This run uses the IHP SG13G2 PDK with a modified .lib file. The gates' delay, capacitance and power values were changed, so the results differ from those of the original IHP SG13G2. The other PDK files (.lef, .gds, wire RC) are unchanged.

==> config.mk <==
export PLATFORM = ihp-sg13g2
export DESIGN_NAME = apb_master
export DESIGN_NICKNAME = d
export VERILOG_FILES = /design/src/rtl/apb_pkg.sv /design/src/rtl/apb_addr_decoder.sv /design/src/rtl/apb_master.sv
export SDC_FILE = /design/constraint.sdc
export NUM_CORES = 1
export LEC_CHECK = 0
export BUFFER_PORTS_ARGS = -buffer_cell sg13g2_buf_2
export CELL_PAD_IN_SITES_DETAIL_PLACEMENT = 0
export CELL_PAD_IN_SITES_GLOBAL_PLACEMENT = 1
export CORE_MARGIN = 22
export CORE_UTILIZATION = 38
export CTS_CLUSTER_DIAMETER = 80
export CTS_CLUSTER_SIZE = 4
export DETAILED_ROUTE_END_ITERATION = 16
export LIB_FILES = /design/modified/sg13g2_stdcell_typ_1p20V_25C.lib
export PLACE_DENSITY = 0.85
export SLEW_MARGIN = 20
export SYNTH_ARGS = -nofsm -noshare
export SYNTH_HDL_FRONTEND = slang
export SYNTH_SLANG_ARGS = --single-unit
==> constraint.sdc <==
create_clock -name PCLK -period 3 [get_ports PCLK]
set_clock_uncertainty 0.1 [all_clocks]
set_input_delay 0.6 -clock PCLK [delete_from_list [all_inputs] [get_ports PCLK]]
set_output_delay 0.6 -clock PCLK [all_outputs]
set_load 0.01 [all_outputs]
==> src/rtl/apb_pkg.sv <==
// apb_pkg: shared types and constants for the APB bridge.
//   apb_state_t     - bridge FSM state encoding (IDLE, SETUP, ACCESS)
//   APB_BASE_ADDR   - default start of the peripheral region
//   APB_SLV_SIZE    - address window of each slave (4 KB)
//   APB_NUM_SLV_DEF - default number of slaves
//   APB_TIMEOUT_DEF - default ACCESS-phase cycle limit
package apb_pkg;

  typedef enum logic [1:0] {
    IDLE   = 2'd0,
    SETUP  = 2'd1,
    ACCESS = 2'd2
  } apb_state_t;

  localparam logic [31:0] APB_BASE_ADDR   = 32'h1000_0000;
  localparam logic [31:0] APB_SLV_SIZE    = 32'h0000_1000;
  localparam int          APB_NUM_SLV_DEF = 4;
  localparam int          APB_TIMEOUT_DEF = 16;

endpackage

==> src/rtl/apb_addr_decoder.sv <==
// apb_addr_decoder: combinational map from a core byte address to a one-hot
// slave select. Slave i owns BASE_ADDR + i*4KB .. BASE_ADDR + (i+1)*4KB - 1.
// Ports:
//   addr_i [31:0]        core byte address
//   sel_o  [NUM_SLV-1:0] one-hot select, all zero on a miss
//   hit_o                address falls inside the peripheral region
module apb_addr_decoder
  import apb_pkg::*;
#(
  parameter int          NUM_SLV   = APB_NUM_SLV_DEF,
  parameter logic [31:0] BASE_ADDR = APB_BASE_ADDR
) (
  input  logic [31:0]        addr_i,
  output logic [NUM_SLV-1:0] sel_o,
  output logic               hit_o
);

  localparam logic [31:0] REGION = 32'(NUM_SLV) * APB_SLV_SIZE;

  logic [31:0] offset;

  // Addresses below BASE_ADDR wrap to huge offsets, so one unsigned compare
  // covers both ends of the region.
  always_comb begin
    offset = addr_i - BASE_ADDR;
    hit_o  = (offset < REGION);
    sel_o  = '0;
    for (int i = 0; i < NUM_SLV; i++) begin
      sel_o[i] = hit_o && (offset[14:12] == 3'(i));
    end
  end

endmodule

==> src/rtl/apb_master.sv <==
// apb_master: bridge from single-cycle core requests to APB3 transfers.
// Each accepted request runs SETUP then ACCESS on the decoded slave and
// returns a one-cycle ready pulse with rdata/err. All outputs are registered.
// Optional feature macro: APB_MASTER_TIMEOUT_EN ends an ACCESS phase with
// err=1 after TIMEOUT_CYC cycles without PREADY from the selected slave.
// Ports:
//   PCLK, PRESET          clock, synchronous active-high reset
//   req, addr, wdata, we  core request (req is a one-cycle pulse)
//   rdata, ready, err     core completion (valid while ready=1)
//   PADDR, PWDATA, PWRITE APB address/data/direction (held in IDLE)
//   PENABLE, PSEL         APB access phase and one-hot slave select
//   PRDATA, PREADY        per-slave read data (32 bits each) and ready
module apb_master
  import apb_pkg::*;
#(
  parameter int          NUM_SLV     = APB_NUM_SLV_DEF,
  parameter logic [31:0] BASE_ADDR   = APB_BASE_ADDR,
  parameter int          TIMEOUT_CYC = APB_TIMEOUT_DEF
) (
  input  logic                  PCLK,
  input  logic                  PRESET,
  input  logic                  req,
  input  logic [31:0]           addr,
  input  logic [31:0]           wdata,
  input  logic                  we,
  output logic [31:0]           rdata,
  output logic                  ready,
  output logic                  err,
  output logic [31:0]           PADDR,
  output logic [31:0]           PWDATA,
  output logic                  PWRITE,
  output logic                  PENABLE,
  output logic [NUM_SLV-1:0]    PSEL,
  input  logic [NUM_SLV*32-1:0] PRDATA,
  input  logic [NUM_SLV-1:0]    PREADY
);

  if (NUM_SLV < 1 || NUM_SLV > 8 || TIMEOUT_CYC < 1 || TIMEOUT_CYC > 255) begin : g_bad_param
    $error("apb_master: NUM_SLV must be 1..8 and TIMEOUT_CYC 1..255");
  end

  apb_state_t         state_q, state_d;
  logic [31:0]        paddr_q, paddr_d;
  logic [31:0]        pwdata_q, pwdata_d;
  logic               pwrite_q, pwrite_d;
  logic               penable_q, penable_d;
  logic [NUM_SLV-1:0] psel_q, psel_d;
  logic [31:0]        rdata_q, rdata_d;
  logic               ready_q, ready_d;
  logic               err_q, err_d;

  logic [NUM_SLV-1:0] dec_sel;
  logic               dec_hit;
  logic               rdy_sel;
  logic [31:0]        rd_sel;

`ifdef APB_MASTER_TIMEOUT_EN
  logic [7:0]         cnt_q, cnt_d;
`endif

  apb_addr_decoder #(
    .NUM_SLV  (NUM_SLV),
    .BASE_ADDR(BASE_ADDR)
  ) u_dec (
    .addr_i(addr),
    .sel_o (dec_sel),
    .hit_o (dec_hit)
  );

  // PSEL is only non-zero during SETUP/ACCESS, so it doubles as the latched
  // slave index for masking PREADY/PRDATA of the selected slave.
  always_comb begin
    rdy_sel = |(PREADY & psel_q);
    rd_sel  = '0;
    for (int i = 0; i < NUM_SLV; i++) begin
      rd_sel = rd_sel | (PRDATA[32*i +: 32] & {32{psel_q[i]}});
    end
  end

  always_comb begin
    state_d   = state_q;
    paddr_d   = paddr_q;
    pwdata_d  = pwdata_q;
    pwrite_d  = pwrite_q;
    penable_d = penable_q;
    psel_d    = psel_q;
    rdata_d   = rdata_q;
    ready_d   = 1'b0;
    err_d     = 1'b0;
`ifdef APB_MASTER_TIMEOUT_EN
    cnt_d     = cnt_q;
`endif
    unique case (state_q)
      IDLE: begin
        if (req) begin
          if (dec_hit) begin
            paddr_d  = addr;
            pwdata_d = wdata;
            pwrite_d = we;
            psel_d   = dec_sel;
            state_d  = SETUP;
          end else begin
            ready_d = 1'b1;
            err_d   = 1'b1;
            rdata_d = '0;
          end
        end
      end
      SETUP: begin
        penable_d = 1'b1;
        state_d   = ACCESS;
`ifdef APB_MASTER_TIMEOUT_EN
        cnt_d     = '0;
`endif
      end
      ACCESS: begin
        // PREADY has priority over the timeout in the same cycle.
        if (rdy_sel) begin
          ready_d   = 1'b1;
          rdata_d   = pwrite_q ? 32'h0 : rd_sel;
          psel_d    = '0;
          penable_d = 1'b0;
          state_d   = IDLE;
        end
`ifdef APB_MASTER_TIMEOUT_EN
        else if (cnt_q == 8'(TIMEOUT_CYC - 1)) begin
          ready_d   = 1'b1;
          err_d     = 1'b1;
          rdata_d   = '0;
          psel_d    = '0;
          penable_d = 1'b0;
          state_d   = IDLE;
        end else begin
          cnt_d = cnt_q + 8'd1;
        end
`endif
      end
      default: begin
        psel_d    = '0;
        penable_d = 1'b0;
        state_d   = IDLE;
      end
    endcase
  end

  always_ff @(posedge PCLK) begin
    if (PRESET) begin
      state_q   <= IDLE;
      paddr_q   <= '0;
      pwdata_q  <= '0;
      pwrite_q  <= 1'b0;
      penable_q <= 1'b0;
      psel_q    <= '0;
      rdata_q   <= '0;
      ready_q   <= 1'b0;
      err_q     <= 1'b0;
    end else begin
      state_q   <= state_d;
      paddr_q   <= paddr_d;
      pwdata_q  <= pwdata_d;
      pwrite_q  <= pwrite_d;
      penable_q <= penable_d;
      psel_q    <= psel_d;
      rdata_q   <= rdata_d;
      ready_q   <= ready_d;
      err_q     <= err_d;
    end
  end

`ifdef APB_MASTER_TIMEOUT_EN
  always_ff @(posedge PCLK) begin
    if (PRESET) begin
      cnt_q <= '0;
    end else begin
      cnt_q <= cnt_d;
    end
  end
`endif

  assign PADDR   = paddr_q;
  assign PWDATA  = pwdata_q;
  assign PWRITE  = pwrite_q;
  assign PENABLE = penable_q;
  assign PSEL    = psel_q;
  assign rdata   = rdata_q;
  assign ready   = ready_q;
  assign err     = err_q;

endmodule

==> ihp-sg13g2_excerpts/config.mk <==
# From ihp-sg13g2/config.mk (excerpt)
# The design's config.mk overrides what is set with ?=.
export DONT_USE_CELLS += \
sg13g2_lgcp_1 \
sg13g2_sighold \
sg13g2_slgcp_1 \
sg13g2_dfrbp_2
export CORE_MARGIN ?= 17.5
export PLACE_DENSITY ?= 0.65
export MIN_ROUTING_LAYER    ?= Metal2
export MAX_ROUTING_LAYER    ?= Metal5
==> ihp-sg13g2_excerpts/tech.lef <==
# From ihp-sg13g2/lef/sg13g2_tech.lef (excerpt)
LAYER Metal2
  TYPE ROUTING ;
  DIRECTION VERTICAL ;
  PITCH 0.48 ;
  WIDTH 0.20 ;
END Metal2
LAYER Metal3
  TYPE ROUTING ;
  DIRECTION HORIZONTAL ;
  PITCH 0.42 ;
  WIDTH 0.20 ;
END Metal3
LAYER Metal4
  TYPE ROUTING ;
  DIRECTION VERTICAL ;
  PITCH 0.48 ;
  WIDTH 0.20 ;
END Metal4
LAYER Metal5
  TYPE ROUTING ;
  DIRECTION HORIZONTAL ;
  PITCH 0.42 ;
  WIDTH 0.20 ;
END Metal5
# From ihp-sg13g2/lef/sg13g2_stdcell.lef (excerpt)
SITE CoreSite
  CLASS CORE ;
  SIZE 0.48 BY 3.78 ;
END CoreSite
==> ihp-sg13g2_excerpts/setRC.tcl <==
# From ihp-sg13g2/setRC.tcl (excerpt)
# kohm/um and pF/um, for estimates until the routed wires are extracted.
set_layer_rc -layer Metal2 -resistance 2.53519E-03 -capacitance 1.69121E-04
set_layer_rc -layer Metal3 -resistance 1.54329E-03 -capacitance 1.82832E-04
set_layer_rc -layer Metal4 -resistance 6.31424E-04 -capacitance 1.66454E-04
set_layer_rc -layer Metal5 -resistance 6.84051E-04 -capacitance 8.57431E-05
set_wire_rc -signal -resistance 2.07259E-03 -capacitance 1.73072E-04
set_wire_rc -clock -resistance 2.48603E-03 -capacitance 1.44812E-04
==> ihp-sg13g2_excerpts/modified/cells.lib <==
/* modified .lib (not the original values) */
/* An excerpt, not the whole library; the values are the modified ones that the flow read. Cells:
   for some kinds of gate, the type with the most instances after synthesis of run 1. Some cells of
   the worst setup path after synthesis of run 1 are included. Some of that path's arcs have their
   delay table, with only the index points near the path's slews and loads. Where several tables fit
   an arc's edges, the slowest sets its delay; tables that set no delay on this path are left out.
   Further tables are examples, with their first few index points only. Other cells, attributes and
   tables are omitted. */
/* /design/modified/sg13g2_stdcell_typ_1p20V_25C.lib (modified) */
library (sg13g2_stdcell_typ_1p20V_25C) {
  delay_model : table_lookup;
  capacitive_load_unit (1,pf);
  leakage_power_unit : "1pW";
  time_unit : "1ns";
  voltage_unit : "1V";
  nom_voltage : 1.2;
  power_lut_template (POWER_7x7ds1) {
    variable_1 : input_transition_time;
    variable_2 : total_output_net_capacitance;
  }
  lu_table_template (TIMING_DELAY_7x7ds1) {
    variable_1 : input_net_transition;
    variable_2 : total_output_net_capacitance;
  }
  power_lut_template (passive_POWER_7x1ds1) {
    variable_1 : input_transition_time;
  }
  cell (sg13g2_a21oi_1) {
    area : 9.072;
    cell_leakage_power : 220.941;
    pin (Y) {
      direction : "output";
      function : "!((A1*A2)+B1)";
      timing () {
        related_pin : "A1";
        timing_sense : negative_unate;
        timing_type : combinational;
        cell_rise (TIMING_DELAY_7x7ds1) {
          index_1 ("0.0186, 0.0966, 0.174");
          index_2 ("0.001, 0.0234");
          values ( \
            "0.0318989, 0.121518", \
            "0.0494005, 0.14359", \
            "0.0589809, 0.162147" \
          );
        }
      }
      internal_power () {
        related_pin : "B1";
        rise_power (POWER_7x7ds1) {
          index_1 ("0.0186, 0.0966, 0.174");
          index_2 ("0.001, 0.0234, 0.039");
          values ( \
            "0.00176382, 0.00211574, 0.00208328", \
            "0.00171707, 0.00192001, 0.00195778", \
            "0.00183819, 0.0018598, 0.0019066" \
          );
        }
      }
    }
    pin (A1) {
      direction : "input";
      capacitance : 0.0036167;
    }
    pin (A2) {
      direction : "input";
      capacitance : 0.00365939;
    }
    pin (B1) {
      direction : "input";
      capacitance : 0.00345395;
    }
  }
  cell (sg13g2_and2_1) {
    area : 9.072;
    cell_leakage_power : 238.065;
    pin (X) {
      direction : "output";
      function : "(A*B)";
      timing () {
        related_pin : "A";
        timing_sense : positive_unate;
        timing_type : combinational;
        cell_rise (TIMING_DELAY_7x7ds1) {
          index_1 ("0.0186, 0.0966");
          index_2 ("0.001, 0.0234, 0.039");
          values ( \
            "0.0497231, 0.101311, 0.134089", \
            "0.0738654, 0.126184, 0.158904" \
          );
        }
      }
    }
    pin (A) {
      direction : "input";
      capacitance : 0.0032799;
    }
    pin (B) {
      direction : "input";
      capacitance : 0.00327159;
    }
  }
  cell (sg13g2_buf_1) {
    area : 7.2576;
    cell_leakage_power : 196.364;
    pin (X) {
      direction : "output";
      function : "A";
    }
    pin (A) {
      direction : "input";
      capacitance : 0.00235393;
    }
  }
  cell (sg13g2_buf_4) {
    area : 14.5152;
    pin (X) {
      direction : "output";
      function : "A";
      timing () {
        related_pin : "A";
        timing_sense : positive_unate;
        timing_type : combinational;
        cell_fall (TIMING_DELAY_7x7ds1) {
          index_1 ("0.0186, 0.0966, 0.174");
          index_2 ("0.001, 0.0936");
          values ( \
            "0.0418379, 0.0848528", \
            "0.0668962, 0.110587", \
            "0.0834317, 0.12852" \
          );
        }
      }
    }
    pin (A) {
      direction : "input";
      capacitance : 0.00385024;
    }
  }
  cell (sg13g2_dfrbpq_1) {
    area : 48.9888;
    cell_leakage_power : 847.457;
    pin (Q) {
      direction : "output";
      function : "IQ";
      timing () {
        related_pin : "CLK";
        timing_sense : non_unate;
        timing_type : rising_edge;
        cell_rise (TIMING_DELAY_7x7ds1) {
          index_1 ("0.0186, 0.0966, 0.174");
          index_2 ("0.001, 0.0234, 0.039");
          values ( \
            "0.134428, 0.190538, 0.22779", \
            "0.166739, 0.223344, 0.260695", \
            "0.188815, 0.245315, 0.282657" \
          );
        }
      }
    }
    pin (CLK) {
      direction : "input";
      capacitance : 0.00318513;
      internal_power () {
        rise_power (passive_POWER_7x1ds1) {
          index_1 ("0.0186, 0.0966");
          values ( \
            "0.00751182, 0.00724914" \
          );
        }
      }
    }
    pin (D) {
      direction : "input";
      capacitance : 0.00163256;
    }
    pin (RESET_B) {
      direction : "input";
      capacitance : 0.00584966;
    }
    ff (IQ,IQN) {
      clear : "RESET_B'";
      clocked_on : "CLK";
      next_state : "D";
    }
  }
  cell (sg13g2_inv_1) {
    area : 5.4432;
    cell_leakage_power : 82.5342;
    pin (Y) {
      direction : "output";
      function : "!(A)";
      timing () {
        related_pin : "A";
        timing_sense : negative_unate;
        timing_type : combinational;
        cell_rise (TIMING_DELAY_7x7ds1) {
          index_1 ("0.0186, 0.0966");
          index_2 ("0.001, 0.0234, 0.039");
          values ( \
            "0.0199478, 0.08235, 0.124293", \
            "0.0386384, 0.123558, 0.167172" \
          );
        }
      }
    }
    pin (A) {
      direction : "input";
      capacitance : 0.00375636;
    }
  }
  cell (sg13g2_mux2_1) {
    area : 18.144;
    cell_leakage_power : 532.092;
    pin (X) {
      direction : "output";
      function : "(!S*A0)+(S*A1)";
      timing () {
        related_pin : "S";
        timing_sense : negative_unate;
        timing_type : combinational;
        when : "(A0 * !A1)";
        cell_rise (TIMING_DELAY_7x7ds1) {
          index_1 ("0.0186, 0.0966");
          index_2 ("0.001, 0.0234");
          values ( \
            "0.106317, 0.17002", \
            "0.136954, 0.200752" \
          );
        }
      }
    }
    pin (A0) {
      direction : "input";
      capacitance : 0.00280836;
    }
    pin (A1) {
      direction : "input";
      capacitance : 0.00291346;
    }
    pin (S) {
      direction : "input";
      capacitance : 0.00510081;
    }
  }
  cell (sg13g2_nand2_1) {
    area : 7.2576;
    cell_leakage_power : 108.057;
    pin (Y) {
      direction : "output";
      function : "!(A*B)";
      internal_power () {
        related_pin : "B";
        rise_power (POWER_7x7ds1) {
          index_1 ("0.0186, 0.0966, 0.174");
          index_2 ("0.001, 0.0234, 0.039");
          values ( \
            "0.00218669, 0.00235208, 0.00232441", \
            "0.00201568, 0.00219948, 0.00220531", \
            "0.0021461, 0.00213035, 0.00217195" \
          );
        }
      }
    }
    pin (A) {
      direction : "input";
      capacitance : 0.00334768;
    }
    pin (B) {
      direction : "input";
      capacitance : 0.00345462;
    }
  }
  cell (sg13g2_nand2b_1) {
    area : 9.072;
    pin (Y) {
      direction : "output";
      function : "!(!A_N*B)";
      timing () {
        related_pin : "A_N";
        timing_sense : positive_unate;
        timing_type : combinational;
        cell_rise (TIMING_DELAY_7x7ds1) {
          index_1 ("0.174, 0.3294");
          index_2 ("0.001, 0.0234");
          values ( \
            "0.0915685, 0.148886", \
            "0.117057, 0.176301" \
          );
        }
      }
    }
    pin (A_N) {
      direction : "input";
      capacitance : 0.00260093;
    }
    pin (B) {
      direction : "input";
      capacitance : 0.00350943;
    }
  }
  cell (sg13g2_nand3_1) {
    area : 9.072;
    pin (Y) {
      direction : "output";
      function : "!(A*B*C)";
      timing () {
        related_pin : "A";
        timing_sense : negative_unate;
        timing_type : combinational;
        cell_fall (TIMING_DELAY_7x7ds1) {
          index_1 ("0.0186, 0.0966, 0.174");
          index_2 ("0.001, 0.0234");
          values ( \
            "0.0377795, 0.155009", \
            "0.0597017, 0.18669", \
            "0.0736446, 0.217003" \
          );
        }
      }
    }
    pin (A) {
      direction : "input";
      capacitance : 0.00334053;
    }
    pin (B) {
      direction : "input";
      capacitance : 0.00349101;
    }
    pin (C) {
      direction : "input";
      capacitance : 0.00345584;
    }
  }
  cell (sg13g2_nor2b_1) {
    area : 9.072;
    cell_leakage_power : 238.372;
    pin (Y) {
      direction : "output";
      function : "!(A+!B_N)";
    }
    pin (A) {
      direction : "input";
      capacitance : 0.00418058;
    }
    pin (B_N) {
      direction : "input";
      capacitance : 0.00324028;
    }
  }
  cell (sg13g2_nor4_2) {
    area : 21.7728;
    pin (Y) {
      direction : "output";
      function : "!(A+B+C+D)";
      timing () {
        related_pin : "C";
        timing_sense : negative_unate;
        timing_type : combinational;
        cell_rise (TIMING_DELAY_7x7ds1) {
          index_1 ("0.0186, 0.0966");
          index_2 ("0.001, 0.0468");
          values ( \
            "0.105213, 0.421482", \
            "0.13244, 0.451523" \
          );
        }
      }
    }
    pin (A) {
      direction : "input";
      capacitance : 0.0082352;
    }
    pin (B) {
      direction : "input";
      capacitance : 0.00817554;
    }
    pin (C) {
      direction : "input";
      capacitance : 0.00811105;
    }
    pin (D) {
      direction : "input";
      capacitance : 0.00791358;
    }
  }
  cell (sg13g2_o21ai_1) {
    area : 9.072;
    cell_leakage_power : 179.829;
    pin (Y) {
      direction : "output";
      function : "!((A1+A2)*B1)";
      timing () {
        related_pin : "A1";
        timing_sense : negative_unate;
        timing_type : combinational;
        cell_rise (TIMING_DELAY_7x7ds1) {
          index_1 ("0.0186, 0.0966, 0.174");
          index_2 ("0.001, 0.0234");
          values ( \
            "0.0608258, 0.203501", \
            "0.086767, 0.232989", \
            "0.103634, 0.258226" \
          );
        }
      }
    }
    pin (A1) {
      direction : "input";
      capacitance : 0.00488875;
    }
    pin (A2) {
      direction : "input";
      capacitance : 0.00484387;
    }
    pin (B1) {
      direction : "input";
      capacitance : 0.00465396;
    }
  }
  cell (sg13g2_or2_1) {
    area : 9.072;
    cell_leakage_power : 206.811;
    pin (X) {
      direction : "output";
      function : "(A+B)";
      timing () {
        related_pin : "A";
        timing_sense : positive_unate;
        timing_type : combinational;
        cell_fall (TIMING_DELAY_7x7ds1) {
          index_1 ("0.0186, 0.0966");
          index_2 ("0.001, 0.0234");
          values ( \
            "0.10571, 0.179409", \
            "0.13918, 0.213816" \
          );
        }
      }
    }
    pin (A) {
      direction : "input";
      capacitance : 0.00318469;
    }
    pin (B) {
      direction : "input";
      capacitance : 0.00296328;
    }
  }
  cell (sg13g2_tiehi) {
    area : 7.2576;
    cell_leakage_power : 107.422;
    pin (L_HI) {
      direction : "output";
      function : "1";
    }
  }
}
(results with the modified .lib)
======== After elaboration in Yosys (flattened, before gate mapping) ========
Index checks and enable logic that the tools add are counted.
cells by class
  reduce and logical (&&, ||, !) cells .... 14
  $lt $le $gt $ge ......................... 1
  $add $sub $neg .......................... 1
  equality and inequality tests ........... 9
  multiplexer cells ....................... 19
  bitwise operators ....................... 10
operator list
  cell                                                                     number
  32-bit bitwise AND                                                       4
  32-bit two-way mux                                                       4
  32-bit bitwise OR                                                        3
  32-bit case mux with 2 select lines                                      1
  32-bit by 15-bit < comparator with 1-bit output (second input constant)  1
  32-bit by 29-bit subtractor with 32-bit output (second input constant)   1
  4-bit two-way mux                                                        3
  4-bit case mux with 3 select lines                                       1
  2-bit != test (second input constant)                                    4
  4-bit AND reduction                                                      2
  3-bit by 2-bit == test with 1-bit output (second input constant)         2
  2-bit two-way mux                                                        3
  2-bit case mux with 3 select lines                                       1
  3-bit AND reduction                                                      2
  4-bit bitwise AND                                                        1
  1-bit logical AND                                                        4
  1-bit two-way mux                                                        4
  4-bit OR reduction                                                       1
  3-bit by 1-bit == test with 1-bit output (second input constant)         1
  3-bit logical NOT                                                        1
  1-bit case mux with 3 select lines                                       1
  2-bit by 1-bit == test with 1-bit output (second input constant)         1
  2-bit == test (second input constant)                                    1
  2-bit logical NOT                                                        1
  other kinds (5)                                                          6
word-level totals
  register bits after elaboration ......... 106
  bits of input ports ..................... 200
  word-level logic and storage cells ...... 63
  output and inout bits ................... 104

======== Logic depth before layout (Yosys ltp) ========
Gate-level depths: netlist of run 1.
  depth after elaboration ................. 7
  mapped depth ............................ 9
  depth with buffers taken out ............ 5

======== Modules after synthesis ========
A second synthesis of run 1 with hierarchy kept.
unflattened totals
  cell total of the unflattened synthesis .. 560
  area total of the unflattened synthesis .. 9882.4 um2
modules (own cells, without submodules)
  module            sequential area each (um2)  times used  area each (um2)  cells an instance
  apb_master        5192.8                      1           9731.8           546
  apb_addr_decoder  0.0                         1           150.6            14

======== Worst setup path after synthesis of run 1 ========
Ideal clock, no wire load.
  path kind ............................... in2reg
  from .................................... input port addr[25]
  to ...................................... register rdata_q[10] (netlist: rdata[10])
  data required time ...................... 2.799 ns
  cell stages on the path ................. 7
  data arrival time ....................... 1.341 ns
  setup slack ............................. 1.458 ns
  setup time .............................. 0.101 ns
  path buffers ............................ 2
  cells stage by stage .................... or2_1 -> nor4_2 -> nand2b_1 -> nand3_1 -> buf_4 -> buf_8 -> mux2_1
between the ends
  longest elaborated chain between the ends .. 4
ends and longest elaborated chain
  element                                          RTL line                source
  start: declaration                               apb_master.sv:23        input logic [31:0] addr,
  32-bit by 29-bit subtractor with 32-bit output   apb_addr_decoder.sv:25  offset = addr_i - BASE_ADDR;
  32-bit by 15-bit < comparator with 1-bit output  apb_addr_decoder.sv:26  hit_o = (offset < REGION);
  2-bit != test (no line)                          n/a
  4-bit AND reduction (no line)                    n/a
  end signal: assignment                           apb_master.sv:164       rdata_q <= rdata_d;
  end: declaration                                 apb_master.sv:48        logic [31:0] rdata_q, rdata_d;
Every way passes these cells.
A chain may end at the register's enable or synchronous reset.

======== Worst setup path after layout of run 1 ========
  from .................................... input port addr[25]
  to ...................................... register rdata_q[28] (netlist: rdata[28])
Same word-level chain as after synthesis.

======== The excerpt's cells in the synthesized netlist of run 1 ========
cells by type
  library cell                   number  area (um2)
  dfrbpq_1                       106     5192.8
  nand2_1                        96      696.7
  a21oi_1                        81      734.8
  nor2b_1                        34      308.4
  mux2_1                         32      580.6
  buf_1                          31      225.0
  and2_1                         21      190.5
  o21ai_1                        6       54.4
  inv_1                          4       21.8
  nand2b_1                       3       27.2
  buf_4                          2       29.0
  nand3_1                        2       18.1
  nor4_2                         1       21.8
  or2_1                          1       9.1
  tiehi                          1       7.3
  types not in the excerpt (11)  106     1215.0
  all cells                      527     9332.6

======== Cell delays on the worst setup path before layout of run 1 ========
Ideal clock, no wire load.
launch
  path kind ............................... in2reg
  input arrival ........................... 0.6000 ns
arcs
  library cell  timing arc  edge in and out  input transition (ns)  fanout  output load (pF)  arc delay (ns)  arrival at the output (ns)
  or2_1         A to X      fall to fall     0.0000                 1       0.0081            0.1209          0.7209
  nor4_2        C to Y      fall to rise     0.0482                 5       0.0162            0.2208          0.9417
  nand2b_1      A_N to Y    rise to rise     0.2264                 1       0.0034            0.1063          1.0480
  nand3_1       A to Y      rise to fall     0.0295                 1       0.0037            0.0551          1.1031
  buf_4         A to X      fall to fall     0.0490                 6       0.0414            0.0705          1.1736
  buf_8         A to X      fall to fall     0.0312                 10      0.0505            0.0580          1.2316
  mux2_1        S to X      fall to rise     0.0232                 1       0.0016            0.1099          1.3415
end of the path
  data arrival time ....................... 1.3415 ns
  data required time ...................... 2.7990 ns
  setup slack ............................. 1.4575 ns

(results with the modified .lib)
==> metrics.csv, run 1 <==
metric,value,unit
drt pass-1 iters,4,
DP Cell Count,946,
DR WL Metal4,101,um
setup TNS,0,ns
synthesis-to-layout area growth,45.29,%
nets,1165,
Yosys cell types,26,
Yosys reg bits,106,
root buf cell,buf_8,
hpwl dp,23.17,mm
max-fanout violation count,1,
fin util,0.5593,
crit-path cells,buf_2 > or2_1 > nor4_2 > nand2b_1 > nand3_1 > buf_2 > buf_1 > mux2_1,
Post-CTS Setup Inserts,0,
PostCTS Resize Cnt,0,
I/O Buffers,303,
Clock Path Buffers,2,
initial antenna violation count,0,
Tightest Pin Transition,0.3485,ns
HP Class,reg2reg,
Final ANT Viol Nets,0,
CTS buffer count,17,
Pwr Total,0.002722,W
Post-Syn Area per Cell,17.71,um2
outcome,"complete, but fails checks",
Core Region,0.02425,mm2
I/O pin total,304,
Final period util,0.6254,
DRC errors left,0,
slowest cell delay on critical path,0.29,ns
Reg-to-Reg Start,PSEL[1]$_SDFFE_PP0P_,
Max VDD drop,6.542,mV
cts hold-fix bufs,0,
Fillers,1408,
post-detailed-route wirelength per cell,27.57,um
vias in the first global route,5331,
H-tree depth,4,
setup ws final,1.124,ns
"Reg clk slew, reported paths",0.02,ns
starting density of the core,0.3849,
mapped cell area,0.009335,mm2
final hold violations,0,
Static Leakage,1347,nW
"Clk Latency, worst-skew pair",0.19,ns
GRT Util Overall,0.08606,
die width,200.7,um
RSZ-0062 raised after global routing,false,
fin cells,969,
Pins Over Slew Limit,0,
# setup viols final,0,
Gate Count Post-Synth,527,
1st-iter DRT viols,187,
die area,0.04029,mm2
power per cell area,200.7,mW/mm2
DR vias/cell,4.998,
register area share after synthesis,0.5564,
Metal3 routed WL,13.59,mm
Rel. slew slack,0.8610,
share of post-route cells with drive strength above 1,0.3333,
post-synth top area cell,dfrbpq_1,
WP data arrival,1.86,ns
pre-CTS setup slack,0.9032,ns
final WL,26.72,mm
overall overflow remaining after global route,0,
Die Span Y,200.7,um
Critical Path End Type,flip-flop,
Yosys top cell area share,0.5564,
Setup crit start,addr[25],
max-cap violations,0,
CP Launch Type,input pin,
"Warnings, synthesis",1,
fmax,533.0,MHz
largest net degree at the start of global routing,17,
slowest CP cell,nand3_1,
RePlAce Congestion,0.6129,
global-route wire length before repair,38.13,mm
ant diodes,0,
Worst EP required,2.99,ns
failing checks,max-fanout violations,
CTS tree,built,
min Tclk post-route,1.876,ns
via count,4843,
worst-path fanout max,8,
synth top area cells,"dfrbpq_1, a21oi_1, a22oi_1",
CP most frequent cell,buf_2,
Metal2 wire length,13.03,mm
clock sink count,106,
min-delay src,PADDR[21]$_SDFFE_PP0P_,
Crit Path Class,in2reg,
num rows,41,
Tapcell Cnt,0,
-- per-stage QoR --
stage          hold slack (ns)  area [um2]
2_1_floorplan           0.1334       10100
3_3_place_gp            0.1190       12780
3_5_place_dp            0.1211       12780
4_1_cts                 0.1259       13560
5_1_grt                 0.1316       13560
6_report                0.1222       13560
-- synthesized netlist by cell type --
cell type and count:
or2_1 1, nand3b_1 2, nand4_1 8, nor2_1 4, nor4_1 3, a21oi_1 81
buf_4 2, and3_1 2, mux2_1 32, buf_8 7, buf_1 31, nor2_2 1
tiehi 1, nand3_1 2, dfrbpq_1 106, buf_2 10, inv_1 4, nor2b_1 34
a22oi_1 66, o21ai_1 6, nor3_1 2, nand2b_1 3, and4_1 1, and2_1 21
nand2_1 96, nor4_2 1
-- area by class of cell --
cell class | instances | area (um2) | area share
Inverter | 4 | 21.77 | 0.001605
Sequential cell | 106 | 5193 | 0.3829
Clock buffer | 17 | 749.3 | 0.05525
Tie cell | 106 | 769.3 | 0.05672
Clock inverter | 6 | 32.66 | 0.002408
Timing Repair Buffer | 364 | 3193 | 0.2355
Multi-Input combinational cell | 366 | 3603 | 0.2657
-- report_power, final --
group	total [W]	internal (W)	switching, W
clock	0.00126	0.000836	0.000425
sequential	0.00131	0.00131	0.000000260
combinational	0.000154	0.0000846	0.0000687
-- critical path: cells and delay by family --
kind	cells	cell delay (ns)
buf+inv	3	0.33
simple gates	4	0.78
mux	1	0.15
-- sequential cells by signal, summed over array words and instances, names as in the netlist --
name / count
PADDR: 32
PENABLE: 1
PSEL: 4
PWDATA: 32
PWRITE: 1
err: 1
rdata: 32
ready: 1
state_q: 2
-- routing by layer --
| metal | global-route usage | up-vias | share of wire |
|---|---|---|---|
| Metal1 | - | 2709 | - |
| Metal2 | 0.1918 | 2110 | 0.49 |
| Metal3 | 0.1559 | 24 | 0.51 |
| Metal4 | 0 | 0 | 0.0038 |
| Metal5 | 0 | - | 0 |
-- cell families after synthesis --
group	Yosys count	synth area share
compound gates	153	0.1613
buf+inv	54	0.05696
flops	106	0.5564
mux	32	0.06221
other cells	1	0.0007777
simple gates	181	0.1623
-- worst paths after layout --
check | endpoint | slack, ns | cells after the start
worst max-delay path | rdata[28]$_SDFFE_PP0P_ | 1.12 | 8
worst min-delay path | PADDR[21]$_SDFFE_PP0P_ | 0.12 | 1
worst max register to register | rdata[28]$_SDFFE_PP0P_ | 1.55 | 7
worst min register to register | PADDR[21]$_SDFFE_PP0P_ | 0.12 | 1
-- layout by cell type (no fill, tap or decap) --
cell        n
nor4_2      1
a21oi_1    81
mux2_1     32
buf_2     304
and3_1      2
buf_1      60
inv_1      10
dfrbpq_1  106
a22oi_1    66
and4_1      1
tiehi     106
buf_8       1
nand3b_1    2
nand3_1     2
nand2_1    96
and2_1     21
nand4_1     8
o21ai_1     6
or2_1       1
nand2b_1    3
nor3_1      2
nor4_1      3
nor2_2      1
nor2_1      4
buf_16     16
nor2b_1    34
No activity file was read; power rests on OpenSTA's default activity.
==> run 2, diff against run 1 <==
Settings changed: CORE_UTILIZATION 38 to 32, PLACE_DENSITY 0.85 to 0.76.
Clock period 3 ns to 1.6 ns, I/O delays scaled along.
(results with the modified .lib)
==> run 2 against run 1 <==
Effect of this change: the run still ends with max-fanout violations unresolved; via count up 1.5%; clock power up 91%; count of clock-buffer cells in the layout unchanged; total power up 89%.
==> metrics.csv, run 2 (synthesis results as in run 1) <==
metric,value,unit
drt pass-1 iters,4,
Clock Path Buffers,2,
Reg2Reg Capture Point,rdata[11]$_SDFFE_PP0P_,
Reg-to-Reg Start,state_q[1]$_SDFFE_PP0P_,
CTS buffer count,17,
Worst EP required,1.18,ns
slowest cell delay on critical path,0.26,ns
overall overflow remaining after global route,0,
GRT Util Overall,0.07789,
I/O pin total,304,
post-detailed-route wirelength per cell,28.15,um
Crit Path Class,reg2out,
WP data arrival,0.84,ns
die area,0.04614,mm2
DR WL Metal4,538,um
Tightest Pin Transition,0.3152,ns
slowest CP cell,dfrbpq_1,
HP Class,reg2reg,
worst r2r path cells,7,
vias in the first global route,5357,
area of placed instances,0.01282,mm2
post-layout instance area,0.01361,mm2
root buf cell,buf_8,
initial antenna violation count,0,
fin util,0.4694,
Rel. slew slack,0.8743,
H-tree depth,4,
most frequent cells in the layout,"buf_2, dfrbpq_1, tiehi",
crit-path cells,buf_1 > buf_1 > buf_2,
"Reg clk slew, reported paths",0.02,ns
max layer used,Metal4,
final hold violations,0,
global-route wire length before repair,39.16,mm
largest net degree at the start of global routing,17,
multi-input logic area,0.003603,mm2
R2R Setup Slk,0.41,ns
Metal2 wire length,13.45,mm
# setup viols final,0,
"Clk Latency, worst-skew pair",0.19,ns
hpwl dp,23.31,mm
Post-CTS Setup Inserts,0,
PostCTS Resize Cnt,0,
Reg area,0.005193,mm2
DRC errors left,0,
pre-CTS setup slack,0.1601,ns
RePlAce Congestion,0.6217,
Critical Path End Type,primary output,
clock sink count,106,
Tapcell Cnt,0,
outcome,"complete, but fails checks",
Core Region,0.02899,mm2
fmax,796.6,MHz
cts hold-fix bufs,0,
starting density of the core,0.3221,
Metal3 routed WL,13.37,mm
I/O Buffers,303,
failing checks,max-fanout violations,
Pins Over Slew Limit,0,
1st-iter DRT viols,187,
CTS tree,built,
"most common cell after layout, fill and taps aside",buf_2,
Final ANT Viol Nets,0,
Pwr Total,0.005145,W
die width,214.8,um
Final period util,0.7846,
Die Span Y,214.8,um
max-fanout violation count,1,
Static Leakage,1893,nW
DR vias/cell,5.058,
via count,4916,
CP most frequent cell,buf_1,
Setup crit start,PSEL[2]$_SDFFE_PP0P_,
nets,1168,
synthesis-to-layout area growth,45.75,%
max-cap violations,0,
setup TNS,0,ns
Max VDD drop,9.556,mV
power per cell area,378.1,mW/mm2
CP Launch Type,flip-flop,
num rows,45,
RSZ-0062 raised after global routing,false,
ant diodes,0,
share of post-route cells with drive strength above 1,0.3385,
min Tclk post-route,1.255,ns
final WL,27.36,mm
Fillers,1780,
worst-path fanout max,8,
crit path to,PSEL[2],
setup ws final,0.3447,ns
==> run 2: cell count changes in the layout (fill, tap and decap cells not counted), sizes merged <==
cell	previous run	this run
buf	381	384
==> run 2: worst min path at each step <==
stage                      startpoint                     end  slack, ns  cells past startpoint
6_report       PADDR[23]$_SDFFE_PP0P_  PADDR[23]$_SDFFE_PP0P_       0.12                      1
5_1_grt        PADDR[29]$_SDFFE_PP0P_  PADDR[29]$_SDFFE_PP0P_       0.13                      1
4_1_cts        PADDR[26]$_SDFFE_PP0P_  PADDR[26]$_SDFFE_PP0P_       0.12                      1
3_5_place_dp   PADDR[25]$_SDFFE_PP0P_  PADDR[25]$_SDFFE_PP0P_       0.12                      1
3_3_place_gp   PADDR[25]$_SDFFE_PP0P_  PADDR[25]$_SDFFE_PP0P_       0.12                      1
2_1_floorplan  PADDR[14]$_SDFFE_PP0P_  PADDR[14]$_SDFFE_PP0P_       0.13                      1
==> run 2: layout make-up <==
cell class	count	share of cell area
flip-flops and latches	106	0.3817
multi-input cells	366	0.2648
tie cells	106	0.05654
clock buffers	17	0.05507
clock inverters	6	0.002400
inverters	4	0.001600
repair buffers	367	0.2379
==> run 2: per-stage QoR <==
step	cells	hold slack [ns]
after floorplan	632	0.1334
after global placement	949	0.1195
after detailed placement	949	0.1200
after CTS	972	0.1247
after global routing	972	0.1347
final	972	0.1214
==> run 2: worst max-delay path: cells and delay by family (launching register included) <==
family / cells / cell delay, ns
flip-flops: 1 / 0.26
buffers and inverters: 3 / 0.39
==> run 2: metal layers <==
metal   GRT usage  up-vias
Metal1          -     2713
Metal2     0.1799     2149
Metal3     0.1349       54
Metal4   0.001568        0
Metal5          0        -
==> run 2: power breakdown <==
| group | total (W) | switching, W | internal [W] |
|---|---|---|---|
| registers | 0.00245 | 0.000000494 | 0.00245 |
| logic | 0.000290 | 0.000130 | 0.000160 |
| clock network | 0.00241 | 0.000835 | 0.00157 |
==> run 3, diff against run 2 <==
Settings changed: CORE_UTILIZATION 32 to 35, PLACE_DENSITY 0.76 to 0.79.
Clock period 1.6 ns to 1.3 ns, I/O delays scaled along.
(results with the modified .lib)
==> run 3 against run 2 <==
Effect of this change: the flow still finishes with violations (max-fanout violations); first-iteration DRC count grew 5.3%; hold slack lost 0.025 ns; sequential power grew 23%; cell count grew 0.82%; sequential share of layout area shrank 0.52 points.
==> metrics.csv, run 3 (synthesis results as in run 1) <==
metric,value,unit
final WL,26.87,mm
area of placed instances,0.01301,mm2
Crit Path Class,reg2out,
RePlAce Congestion,0.6122,
root buf cell,buf_8,
Max VDD drop,8.096,mV
initial antenna violation count,0,
RSZ-0062 raised after global routing,false,
Rel. slew slack,0.8790,
final hold violations,0,
post-detailed-route wirelength per cell,27.41,um
H-tree depth,4,
Static Leakage,1603,nW
CTS buffer count,17,
largest net degree at the start of global routing,17,
num rows,43,
vias in the first global route,5299,
setup TNS,0,ns
I/O Buffers,303,
R2R Setup Slk,0.20,ns
HP Class,in2reg,
GRT Util Overall,0.08085,
Die Span Y,207.3,um
failing checks,max-fanout violations,
Reg-to-Reg Start,state_q[0]$_SDFFE_PP0P_,
"most common cell after layout, fill and taps aside",buf_2,
die area,0.04298,mm2
WP data arrival,0.83,ns
setup ws final,0.1105,ns
share of post-route cells with drive strength above 1,0.3459,
Worst EP required,0.94,ns
min-delay src,wdata[20],
DRC errors left,0,
# setup viols final,0,
Clock Path Buffers,2,
cts hold-fix bufs,0,
"Clk Latency, worst-skew pair",0.19,ns
max-fanout violation count,1,
Core Region,0.02653,mm2
post-layout instance area,0.01379,mm2
worst-path fanout max,8,
min Tclk post-route,1.190,ns
hold-critical path depth,3,
DR vias/cell,5.055,
1st-iter DRT viols,197,
Hold Path End,PWDATA[20]$_SDFFE_PP0P_,
drt pass-1 iters,4,
outcome,"complete, but fails checks",
overall overflow remaining after global route,0,
starting density of the core,0.3519,
via count,4954,
hpwl dp,23.02,mm
Critical Path End Type,primary output,
Final period util,0.9150,
ant diodes,0,
Final ANT Viol Nets,0,
Tightest Pin Transition,0.3033,ns
global-route wire length before repair,38.25,mm
I/O pin total,304,
CTS tree,built,
nets,1176,
most frequent cells in the layout,"buf_2, dfrbpq_1, tiehi",
Pins Over Slew Limit,0,
PostCTS Resize Cnt,0,
pre-CTS setup slack,-0.007202,ns
"Reg clk slew, reported paths",0.02,ns
Reg2Reg Capture Point,rdata[10]$_SDFFE_PP0P_,
Tapcell Cnt,0,
power per cell area,457.4,mW/mm2
Post-CTS Setup Inserts,0,
CP Launch Type,flip-flop,
fmax,840.7,MHz
worst r2r path cells,7,
max-cap violations,0,
clock sink count,106,
die width,207.3,um
synthesis-to-layout area growth,47.76,%
-- run 3: worst max path at each step --
stage | cells after the start | to | start
5_1_grt | 4 | PSEL[2] | PSEL[2]$_SDFFE_PP0P_
3_5_place_dp | 9 | PADDR[1]$_SDFFE_PP0P_ | addr[25]
2_1_floorplan | 7 | rdata[10]$_SDFFE_PP0P_ | addr[25]
4_1_cts | 4 | PSEL[2] | PSEL[2]$_SDFFE_PP0P_
3_3_place_gp | 9 | rdata[16]$_SDFFE_PP0P_ | addr[25]
6_report | 4 | PSEL[2] | PSEL[2]$_SDFFE_PP0P_
-- run 3: routing by layer --
layer	up-vias	wire [um]	global-route usage
Metal1	2729	-	-
Metal2	2179	13100	0.1845
Metal3	46	13540	0.1431
Metal4	0	227	0
Metal5	-	0	0
-- run 3: report_power, final --
part / switching (W) / internal (W) / total, W
logic: 0.000159 / 0.000207 / 0.000366
clock network: 0.000997 / 0.00193 / 0.00293
registers: 0.000000758 / 0.00301 / 0.00301
-- run 3: through the flow --
step                      hold WS [ns]  std cells    util  total power (W)
after global placement          0.1192        957  0.4905         0.003389
after global routing           0.08299        980  0.5200         0.006509
after CTS                      0.08076        980  0.5200         0.006370
after floorplan                 0.1334        632       -         0.003154
final                          0.09606        980  0.5200         0.006309
after detailed placement        0.1207        957  0.4905         0.003392
-- run 3: area by class of cell --
cell class,count,area (um2)
Sequential cell,106,5193
Multi-Input combinational cell,366,3603
Tie cell,106,769.3
Timing Repair Buffer,375,3424
Clock inverter,6,32.66
Fill cell,1546,12730
Inverter,4,21.77
Clock buffer,17,749.3
-- run 3: critical path, stage by stage, from the launching register on --
cell      delay (ns)
dfrbpq_1        0.22
buf_1           0.12
buf_1           0.10
buf_1           0.12
buf_2           0.08
